[src/rtl/disp_feed_sched.sv]
// Display feed sequencer: double-dabble BCD conversion, blanking/error marking (DISP_ERR_BLINK_EN adds error blink).
// Latency: outputs and upd_done appear WIDTH+1 edges after the accepting edge.
// Backpressure: in_ready only in IDLE; no queuing, in_valid ignored while busy.
module disp_feed_sched #(
  parameter int WIDTH     = 14,
  parameter int MAXVAL    = 9999,
  parameter int BLINK_DIV = 50
) (
  input  logic             clk,
  input  logic             reset,
  input  logic             in_valid,
  output logic             in_ready,
  input  logic [WIDTH-1:0] in_value,
  input  logic [3:0]       in_dp,
  input  logic             in_err,
  input  logic             tick100,
  output logic [3:0]       dig0,
  output logic [3:0]       dig1,
  output logic [3:0]       dig2,
  output logic [3:0]       dig3,
  output logic [3:0]       dec_point,
  output logic [3:0]       blank,
  output logic [3:0]       error,
  output logic             upd_done
);
  localparam int CW = $clog2(WIDTH);
  localparam logic [CW-1:0]    LAST  = CW'(WIDTH - 1);
  localparam logic [WIDTH-1:0] MAX_W = WIDTH'(MAXVAL);

  typedef enum logic [1:0] {IDLE, CONV, COMMIT} state_t;

  state_t           state;
  logic [CW-1:0]    cnt;
  logic [WIDTH-1:0] bin_sr;
  logic [15:0]      bcd;
  logic [15:0]      bcd_adj;
  logic [3:0]       dp_l;
  logic             err_l;
  logic [3:0]       blank_r;
  logic [3:0]       blank_nxt;
  logic             lead;

  assign in_ready = (state == IDLE) && !reset;

  always_comb begin
    bcd_adj = bcd;
    for (int i = 0; i < 4; i++) begin
      if (bcd[4*i +: 4] >= 4'd5) bcd_adj[4*i +: 4] = bcd[4*i +: 4] + 4'd3;
    end
  end

  // A digit blanks only while every digit to its left is zero and no decimal point sits at or left of it.
  always_comb begin
    blank_nxt = 4'b0000;
    lead      = 1'b1;
    for (int i = 3; i >= 1; i--) begin
      lead         = lead && (bcd[4*i +: 4] == 4'd0) && !dp_l[i];
      blank_nxt[i] = lead;
    end
  end

  always_ff @(posedge clk) begin
    if (reset) begin
      state     <= IDLE;
      cnt       <= '0;
      bin_sr    <= '0;
      bcd       <= '0;
      dp_l      <= 4'b0000;
      err_l     <= 1'b0;
      dig0      <= 4'd0;
      dig1      <= 4'd0;
      dig2      <= 4'd0;
      dig3      <= 4'd0;
      dec_point <= 4'b0000;
      blank_r   <= 4'b1110;
      error     <= 4'b0000;
      upd_done  <= 1'b0;
    end else begin
      upd_done <= 1'b0;
      case (state)
        IDLE: begin
          if (in_valid) begin
            bin_sr <= in_value;
            bcd    <= '0;
            cnt    <= '0;
            dp_l   <= in_dp;
            err_l  <= in_err || (in_value > MAX_W);
            state  <= CONV;
          end
        end
        CONV: begin
          {bcd, bin_sr} <= {bcd_adj[14:0], bin_sr, 1'b0};
          cnt           <= cnt + 1'b1;
          if (cnt == LAST) state <= COMMIT;
        end
        COMMIT: begin
          upd_done <= 1'b1;
          state    <= IDLE;
          if (err_l) begin
            {dig3, dig2, dig1, dig0} <= 16'h0000;
            dec_point <= 4'b0000;
            blank_r   <= 4'b0000;
            error     <= 4'b1111;
          end else begin
            {dig3, dig2, dig1, dig0} <= bcd;
            dec_point <= dp_l;
            blank_r   <= blank_nxt;
            error     <= 4'b0000;
          end
        end
        default: state <= IDLE;
      endcase
    end
  end

`ifdef DISP_ERR_BLINK_EN
  localparam int BW = $clog2(BLINK_DIV + 1);
  logic [BW-1:0] blink_cnt;
  logic          blink_ph;

  always_ff @(posedge clk) begin
    if (reset || state == COMMIT) begin
      blink_cnt <= '0;
      blink_ph  <= 1'b0;
    end else if (error == 4'b1111 && tick100) begin
      if (blink_cnt == BW'(BLINK_DIV - 1)) begin
        blink_cnt <= '0;
        blink_ph  <= !blink_ph;
      end else begin
        blink_cnt <= blink_cnt + 1'b1;
      end
    end
  end

  assign blank = blank_r | {4{blink_ph}};
`else
  logic unused_tick;
  assign unused_tick = tick100 ^ (BLINK_DIV > 0);
  assign blank       = blank_r;
`endif
endmodule

[config.mk]
export PLATFORM = ihp-sg13g2
export DESIGN_NAME = disp_feed_sched
export DESIGN_NICKNAME = d
export VERILOG_FILES = /design/src/rtl/disp_feed_sched.sv
export SDC_FILE = /design/constraint.sdc
export NUM_CORES = 1
export LEC_CHECK = 0
export BUFFER_PORTS_ARGS = -buffer_cell sg13g2_buf_2
export CAP_MARGIN = 20
export CORE_ASPECT_RATIO = 0.6
export CORE_UTILIZATION = 61
export CTS_CLUSTER_SIZE = 7
export DETAILED_ROUTE_END_ITERATION = 8
export PLACE_DENSITY = 0.87
export SLEW_MARGIN = 25
export SYNTH_ARGS = -nofsm -noshare
export SYNTH_HDL_FRONTEND = slang
export SYNTH_SLANG_ARGS = --single-unit
[constraint.sdc]
create_clock -name clk -period 2.5 [get_ports clk]
set_clock_uncertainty 0.05 [all_clocks]
set_input_delay 0.5 -clock clk [delete_from_list [all_inputs] [get_ports clk]]
set_output_delay 0.5 -clock clk [all_outputs]
set_load 0.02 [all_outputs]
# == After elaboration in Yosys (flattened, before gate mapping) ==
# Index checks and enable logic that the tools add are counted.
# totals
reg_bits,70
input_bits,23
out_inout_bits,30
elab_cells,69
# classes
add_sub_neg,5
n_lt_le_gt_ge,5
n_eq_ne,5
n_mux,21
reduce_logical,19
# op_table
op,count
2-to-1 mux 4 bit,11
case mux 16 bit (2 select lines),1
case mux 14 bit (2 select lines),1
"greater-or-equal comparator 4 x 3 -> 1 bit, second input constant",4
2-to-1 mux 16 bit,1
"> comparator 14 bit, second input constant",1
2-to-1 mux 14 bit,1
"adder 4 x 2 -> 4 bit, second input constant",3
zero test 4 bit,3
case mux 4 bit (2 select lines),1
logical AND 1 bit,6
AND reduction 2 bit,3
"adder 4 x 1 -> 4 bit, second input constant",1
"equality test 4 bit, second input constant",1
zero test 1 bit,4
2-to-1 mux 2 bit,2
"inequality test 2 bit, second input constant",2
case mux 2 bit (2 select lines),1
"adder 3 x 2 -> 3 bit, second input constant",1
2-to-1 mux 3 bit,1
"equality test 2 x 1 -> 1 bit, second input constant",1
"equality test 2 bit, second input constant",1
zero test 2 bit,1
nonzero test 2 bit,1
2 further kinds,2

# == Logic depth before layout (Yosys ltp) ==
# Gate-level depths: netlist of the first run.
# logic_depth
ltp_word,7
depth_mapped,7
mapped_depth_nobuf,4

# == Worst setup path before layout of the first run ==
# OpenSTA, ideal clock, no wires.
# synth_path
path_type,input to output
startpoint,input port reset
endpoint,output port in_ready
t_arrival_ns,0.943
required_time_ns,1.950
slack_ns,1.007
stages,3
path_buffers,2
cell_sequence,buf_8 -> buf_1 -> nor3_1
# synth_via
elab_chain_len,2
# synth_rtl
item,line,source
from (decl),10,"input logic reset,"
zero test 1 bit,43,assign in_ready = (state == IDLE) && !reset;
logical AND 1 bit,43,
to (decl),12,"output logic in_ready,"
# Every way passes these cells.

# == Final worst setup path of the first run ==
# Same ends and word-level chain as after synthesis.

==> results of run 1 <==
## final timing paths
kind / startpoint / end / slack [ns]
max: reset / in_ready / 0.97
min: dig2[1] / dig2[1] / 0.25
min reg2reg: dig2[1] / dig2[1] / 0.25
max reg2reg: state[1] / dig2[0] / 1.14
## registers in the layout, indices dropped and copies added (netlist names)
register   count
dig2           4
blank          3
dig1           4
dp_l           4
error          1
bin_sr        14
cnt            4
bcd           16
dig0           4
err_l          1
dec_point      4
dig3           4
state          2
upd_done       1
## cell families after synthesis
| logic type | count (synthesis) | synth area share, % |
|---|---|---|
| AOI/OAI and AO/OA | 71 | 10.9 |
| buffers and inverters | 28 | 5.91 |
| DFF | 66 | 53.5 |
| other | 2 | 0.240 |
| muxes | 14 | 4.20 |
| xor gates and xnor gates | 3 | 0.720 |
| and+or+nand+nor | 171 | 24.5 |
## cell usage in the layout, fill, tap and decap left out, types with 21 or more instances in the layout
| cell | n |
|---|---|
| dfrbpq_1 | 66 |
| tiehi | 66 |
| nand2_1 | 52 |
| nor2_1 | 51 |
| buf_2 | 50 |
| a21oi_1 | 39 |
| buf_1 | 26 |
| o21ai_1 | 24 |
| nand3b_1 | 21 |
## cell type report
cell class | count | area, sq um | share of cell area [%]
Inverter | 3 | 16.3 | 0.224
Clock buffer | 17 | 392 | 5.38
Sequential cell | 66 | 3230 | 44.4
Tie cell | 67 | 486 | 6.67
Multi-Input combinational cell | 259 | 2440 | 33.5
Clock inverter | 14 | 76.2 | 1.05
Timing Repair Buffer | 76 | 642 | 8.81
## power groups by stage
stage          Combinational (mW)  Clock [mW]  Sequential (mW)
2_1_floorplan               0.109           0             1.48
3_3_place_gp                0.124           0             1.48
3_5_place_dp                0.130           0             1.48
4_1_cts                     0.131       0.831             1.47
5_1_grt                     0.148       0.881             1.47
6_report                    0.134       0.826             1.47
## per-layer routing
metal / vias to the layer above / wire length [um] / share of wire [%] / GRT usage [%]
Metal5: - / 0 / 0 / 0
Metal1: 1478 / - / - / -
Metal4: 0 / 547 / 4.8 / 0.280
Metal3: 106 / 4880 / 43 / 13.1
Metal2: 1290 / 5990 / 52 / 23.3
## worst max-delay path, cell delays in order
cell	delay [ns]
buf_2	0.09
buf_1	0.15
nor3_1	0.10
buf_2	0.13
==> flow_summary.json, run 1 <==
{
  "design_area_sq_um": 7290,
  "p_leak_nw": 194,
  "synth_area_leaders": "dfrbpq_1, nand2_1, nor2_1",
  "max_freq_mhz": 655,
  "antenna_found_initial": 0,
  "min_period_ns": 1.53,
  "die_h_um": 112,
  "num_rows": 20,
  "place_ws_ns": 0.801,
  "taps": 0,
  "n_fill_cell": 419,
  "cts_tree": "built",
  "ir_worst_vdd_mv": 3.05,
  "syn2layout_area_growth_pct": 20.5,
  "comb_power_share_pct": 5.5,
  "clockBufferDepth": 2,
  "vias": 2874,
  "core-area_sq_um": 9690,
  "hold_class": "reg2reg",
  "ant_nets": 0,
  "synthCells": 355,
  "syn_area_sq_um": 6050,
  "cts_made_buffers": 17,
  "seqPwrFrac_pct": 60.5,
  "fin_cells": 502,
  "die_w_um": 164,
  "nNetsFinal": 513,
  "internal_power_mw": 2.01,
  "drcViolationCount": 0,
  "relSlewSlack_pct": 89.7,
  "setup_viol": 0,
  "clkPwrFrac_pct": 34.0,
  "syn_area_per_cell_sq_um": 17.0,
  "start_util_pct": 62.4,
  "rsz0062_at_grt": "no",
  "yosysMostFrequentCell": "dfrbpq_1",
  "drtPass1Iterations": 4,
  "max_cap_viol_count": 0,
  "clkTransAtPathRegs_ns": 0.03,
  "drt_iter0_markers": 273,
  "power_mw": 2.43,
  "dieArea_sq_um": 18300,
  "reg2reg_depth": 6,
  "cp-end-kind": "output pin",
  "synth_commonest_cells": "dfrbpq_1, nand2_1, nor2_1",
  "dp.cells": 471,
  "hold_violations": 0,
  "status": "complete, but fails checks",
  "synth_top_cell_by_area": "dfrbpq_1",
  "fin_setup_tns_ns": 0,
  "ys_ff_latch": 66,
  "cts_hold_buffers": 0,
  "clkSinkCount": 66,
  "drive_above_1_share_pct": 14.7,
  "htree_levels": 4,
  "routabilityCongestion": 0.457,
  "grt_overflow": 0,
  "hold_ws_ns": 0.246,
  "worstSetupPathType": "in2out",
  "power.switching_mw": 0.416,
  "dp.final_hpwl_mm": 8.74,
  "cts_setup_buffers": 0,
  "ys.warnings.count": 1,
  "cts-root-buf": "buf_4",
  "cp.required_ns": 1.95,
  "synth-main-ff-cell": "dfrbpq_1",
  "grt_use_total_pct": 8.84,
  "io-pin-count": 53,
  "whs_path_depth": 2,
  "switching_share_pct": 17.2,
  "slew_violations": 0,
  "power_density_nw_per_um2": 333,
  "postPlaceCellArea_sq_um": 6820,
  "grt_pass1_vias": 2771,
  "seq_area_frac_synth_pct": 53.5,
  "fin_crit_sh_pct": 61.1,
  "crit_path_max_fanout": 8,
  "portBuffers": 50,
  "diodes": 0,
  "synth_cell_types": 30,
  "drv_fanout": 1,
  "ctsResizeCount": 0,
  "cp_data_arrival_time_ns": 0.98,
  "worstMarginPinSlew_ns": 0.259,
  "viasPerCell": 5.73,
  "violations": "fanout limit",
  "final_core_util_pct": 75.2,
  "setup_slack_ns": 0.973,
  "post_drt_wl_per_cell_um": 22.8,
  "yosysTopAreaCellShare_pct": 53.5,
  "grt_pass1_wl_mm": 17.9,
  "grt_start_max_net_pins": 17,
  "wirelength_mm": 11.4,
  "crit_path_start_kind": "input port",
  "clk_latency_ns": 0.34
}
Note: power is estimated with default switching activity, not from simulation.
==> inputs of run 2 (changes only) <==
--- a/config.mk
+++ b/config.mk
@@ -8,10 +8,10 @@
 export BUFFER_PORTS_ARGS = -buffer_cell sg13g2_buf_2
 export CAP_MARGIN = 20
 export CORE_ASPECT_RATIO = 0.6
-export CORE_UTILIZATION = 61
+export CORE_UTILIZATION = 51
 export CTS_CLUSTER_SIZE = 7
 export DETAILED_ROUTE_END_ITERATION = 8
-export PLACE_DENSITY = 0.87
+export PLACE_DENSITY = 0.77
 export SLEW_MARGIN = 25
 export SYNTH_ARGS = -nofsm -noshare
 export SYNTH_HDL_FRONTEND = slang
==> constraint.sdc (replaced) <==
create_clock -name clk -period 1.3 [get_ports clk]
set_clock_uncertainty 0.05 [all_clocks]
set_input_delay 0.26 -clock clk [delete_from_list [all_inputs] [get_ports clk]]
set_output_delay 0.26 -clock clk [all_outputs]
set_load 0.02 [all_outputs]
==> flow_summary.json, run 2 (synthesized netlist as in run 1, its figures left out) <==
{
  "drcViolationCount": 0,
  "drtPass1Iterations": 4,
  "switching_share_pct": 16.3,
  "start_util_pct": 54.4,
  "dp.final_hpwl_mm": 8.91,
  "diodes": 0,
  "rsz0062_at_grt": "no",
  "ctsResizeCount": 0,
  "status": "complete, but fails checks",
  "taps": 0,
  "grt_pass1_wl_mm": 18.6,
  "comb_power_share_pct": 4.6,
  "drt_iter0_markers": 116,
  "wirelength_mm": 11.7,
  "io-pin-count": 53,
  "vias": 2793,
  "drive_above_1_share_pct": 15.7,
  "cts_tree": "built",
  "worstMarginPinSlew_ns": 0.238,
  "drv_fanout": 1,
  "cp-end-kind": "register",
  "p_leak_nw": 262,
  "syn2layout_area_growth_pct": 27.8,
  "violations": "fanout limit",
  "r2r_start": "state[1]",
  "portBuffers": 50,
  "grt_use_total_pct": 7.89,
  "core-area_sq_um": 11100,
  "fin_setup_tns_ns": 0,
  "ant_nets": 0,
  "reg.largest.list": "bcd (16), bin_sr (14)",
  "viasPerCell": 5.48,
  "power_mw": 5.72,
  "grt_start_max_net_pins": 17,
  "die_w_um": 176,
  "cts-root-buf": "buf_8",
  "critPathLaunch": "state[1]",
  "htree_levels": 4,
  "nNetsFinal": 521,
  "setup_viol": 0,
  "min_from": "in_dp[1]",
  "cts_setup_buffers": 0,
  "worstSetupPathType": "reg2reg",
  "cts_hold_buffers": 0,
  "hold_ws_ns": 0.0957,
  "metal2_usage_pct": 20.1,
  "grt_overflow": 0,
  "min_period_ns": 1.23,
  "num_rows": 21,
  "power.switching_mw": 0.931,
  "die_h_um": 119,
  "largest_reg_flops": 16,
  "cts_made_buffers": 17,
  "slew_violations": 0,
  "clkSinkCount": 66,
  "max_freq_mhz": 814,
  "metal3_usage_pct": 12.4,
  "clkTransAtPathRegs_ns": 0.03,
  "cp_data_arrival_time_ns": 1.34,
  "hold_violations": 0,
  "fin_crit_sh_pct": 94.5,
  "routabilityCongestion": 0.464,
  "grt_use_metal4_pct": 0,
  "registers.top_by_ff_count": "bcd",
  "power_density_nw_per_um2": 740,
  "clockBufferDepth": 2,
  "crit_path_max_fanout": 8,
  "grt_pass1_vias": 2945,
  "dieArea_sq_um": 21000,
  "cp.required_ns": 1.41,
  "clk_latency_ns": 0.29,
  "seqPwrFrac_pct": 49.4,
  "crit_path_start_kind": "register",
  "hold_class": "in2reg",
  "grt_busiest_layer": "Metal2",
  "most-common-layout-cells": "dfrbpq_1, tiehi, buf_2, nand2_1, nor2_1",
  "post_drt_wl_per_cell_um": 22.9,
  "max_cap_viol_count": 0,
  "relSlewSlack_pct": 90.5,
  "ir_worst_vdd_mv": 22.4,
  "clkPwrFrac_pct": 45.9,
  "antenna_found_initial": 0,
  "internal_power_mw": 4.79
}
## run 2: changes by cell type in the layout (fill, tap and decap cells not counted), sizes merged
cell,change
buf,+8
## run 2: final timing paths
check,slack (ns),to,depth (start not counted)
worst max-delay path,0.07,dig1[3],5
worst min register to register,0.24,dig3[1],2
worst max register to register,0.07,dig1[3],5
worst min-delay path,0.1,dp_l[1],3
## run 2: metrics by stage
step                      setup WS (ns)  utilization, %  cell area, sq um  cells
final                            0.0710            69.4              7730    510
after global routing             0.0344            69.4              7730    510
after CTS                         0.105            69.4              7730    510
after detailed placement          0.108            62.0              6900    479
after global placement            0.162            62.0              6900    479
after floorplan                   0.287               -              6520    420
## run 2: power groups by stage
stage          clock network, mW  registers [mW]  logic (mW)
2_1_floorplan                  0            2.84       0.210
3_3_place_gp                   0            2.85       0.248
3_5_place_dp                   0            2.85       0.256
4_1_cts                     2.66            2.83       0.259
5_1_grt                     2.75            2.83       0.293
6_report                    2.63            2.83       0.263
## run 2: metal layers
layer	wire length, um	part of all wire, %
Metal2	6320	54
Metal5	0	0
Metal4	209	1.8
Metal3	5160	44
## run 2: area by class of cell
cell class	instances	area (sq um)
fill	530	3400
sequential	66	3230
multi-input combinational	259	2440
clock buffer	17	749
timing repair buffer	84	722
tie	67	486
clock inverter	14	76.2
inverter	3	16.3
## run 2: critical path, cell delays in order (launching register included)
cell and delay [ns]:
dfrbpq_1 0.26, inv_1 0.14, nor2_2 0.20, buf_1 0.22, nand3b_1 0.15, a21oi_1 0.09
==> inputs of run 3 (changes only) <==
--- a/config.mk
+++ b/config.mk
@@ -7,7 +7,7 @@
 export LEC_CHECK = 0
 export BUFFER_PORTS_ARGS = -buffer_cell sg13g2_buf_2
 export CAP_MARGIN = 20
-export CORE_ASPECT_RATIO = 0.6
+export CORE_ASPECT_RATIO = 0.8
 export CORE_UTILIZATION = 51
 export CTS_CLUSTER_SIZE = 7
 export DETAILED_ROUTE_END_ITERATION = 8
==> flow_summary.json, run 3 (synthesized netlist as in run 1, its figures left out) <==
{
  "status": "complete, but fails checks",
  "violations": "fanout limit",
  "drv_fanout": 1,
  "grt_use_metal4_pct": 0,
  "io-pin-count": 53,
  "cts_setup_buffers": 0,
  "portBuffers": 50,
  "taps": 0,
  "fin_crit_sh_pct": 90.9,
  "core-area_sq_um": 11500,
  "worstMarginPinSlew_ns": 0.230,
  "min_period_ns": 1.18,
  "nNetsFinal": 516,
  "drcViolationCount": 0,
  "drive_above_1_share_pct": 16.6,
  "viasPerCell": 5.44,
  "grt_use_total_pct": 7.28,
  "grt_busiest_layer": "Metal2",
  "htree_levels": 4,
  "rsz0062_at_grt": "no",
  "clkSinkCount": 66,
  "drt_iter0_markers": 126,
  "cp.required_ns": 1.46,
  "ir_worst_vdd_mv": 9.23,
  "ant_nets": 0,
  "max_cap_viol_count": 0,
  "clockBufferDepth": 2,
  "registers.top_by_ff_count": "bcd",
  "cp-end-kind": "register",
  "fin_setup_tns_ns": 0,
  "hold_violations": 0,
  "cts_tree": "built",
  "syn2layout_area_growth_pct": 21.7,
  "start_util_pct": 52.7,
  "metal2_usage_pct": 18.9,
  "diodes": 0,
  "grt_overflow": 0,
  "min_from": "in_dp[0]",
  "worstSetupPathType": "reg2reg",
  "reg2reg_depth": 5,
  "dp.final_hpwl_mm": 8.31,
  "die_h_um": 132,
  "largest_reg_flops": 16,
  "p_leak_nw": 294,
  "slew_violations": 0,
  "post_drt_wl_per_cell_um": 21.2,
  "reg.largest.list": "bcd (16), bin_sr (14)",
  "clk_latency_ns": 0.34,
  "num_rows": 25,
  "routabilityCongestion": 0.492,
  "final_core_util_pct": 64.1,
  "grt_pass1_vias": 2778,
  "r2r_start": "state[1]",
  "dieArea_sq_um": 20800,
  "n_fill_cell": 591,
  "metal3_usage_pct": 11.0,
  "cts_made_buffers": 17,
  "die_w_um": 157,
  "antenna_found_initial": 0,
  "cts_hold_buffers": 0,
  "ctsResizeCount": 0,
  "grt_pass1_wl_mm": 17.1,
  "clkTransAtPathRegs_ns": 0.03,
  "critPathLaunch": "state[1]",
  "cp_data_arrival_time_ns": 1.34,
  "power_density_nw_per_um2": 630,
  "crit_path_max_fanout": 8,
  "hold_class": "in2reg",
  "most-common-layout-cells": "dfrbpq_1, tiehi, buf_2, nand2_1, nor2_1",
  "drtPass1Iterations": 4,
  "cts-root-buf": "buf_4",
  "wirelength_mm": 10.7,
  "whs_path_depth": 3,
  "vias": 2746,
  "crit_path_start_kind": "register",
  "setup_viol": 0,
  "grt_start_max_net_pins": 17,
  "relSlewSlack_pct": 90.8,
  "max_freq_mhz": 846
}
## run 3: changes by cell type in the layout (fill, tap and decap cells not counted)
cell    delta
buf_4      +2
buf_1      -9
buf_8     +16
buf_16    -16
buf_2      +2
## run 3: path summary, 6_finish.rpt
| check | endpoint | slack [ns] |
|---|---|---|
| worst max-delay path | dig2[1] | 0.12 |
| worst min-delay path | dp_l[0] | 0.04 |
| worst max register to register | dig2[1] | 0.12 |
| worst min register to register | dec_point[3] | 0.24 |
## run 3: critical path: stages (launching register included)
cell and delay (ns):
dfrbpq_1 0.27, inv_1 0.15, nor2_2 0.17, buf_1 0.18, nand3b_1 0.13, a21oi_1 0.10
## run 3: per-stage QoR
step | setup WS (ns) | total power, mW | std cells | hold slack, ns | area, sq um
3_5_place_dp | 0.143 | 3.10 | 474 | 0.238 | 6890
5_1_grt | 0.0371 | 4.79 | 505 | 0.0274 | 7360
4_1_cts | 0.103 | 4.66 | 505 | 0.0311 | 7360
6_report | 0.118 | 4.64 | 505 | 0.0402 | 7360
2_1_floorplan | 0.287 | 3.05 | 420 | 0.228 | 6520
3_3_place_gp | 0.170 | 3.10 | 474 | 0.232 | 6890
## run 3: routing by layer
metal	up-vias	routed length (um)
Metal3	51	4610
Metal5	-	0
Metal1	1490	-
Metal4	0	204
Metal2	1205	5890
## run 3: power breakdown
group          switching (mW)  internal (mW)
registers              0.0256           2.80
logic                   0.141          0.117
clock network           0.598          0.960
total                   0.765           3.87
## run 3: area by class of cell
class	count	area [sq um]	share of cell area [%]
flip-flops and latches	66	3230	43.9
inverters	3	16.3	0.222
clock buffers	17	392	5.33
multi-input cells	259	2440	33.2
repair buffers	79	713	9.69
clock inverters	14	76.2	1.04
tie cells	67	486	6.61
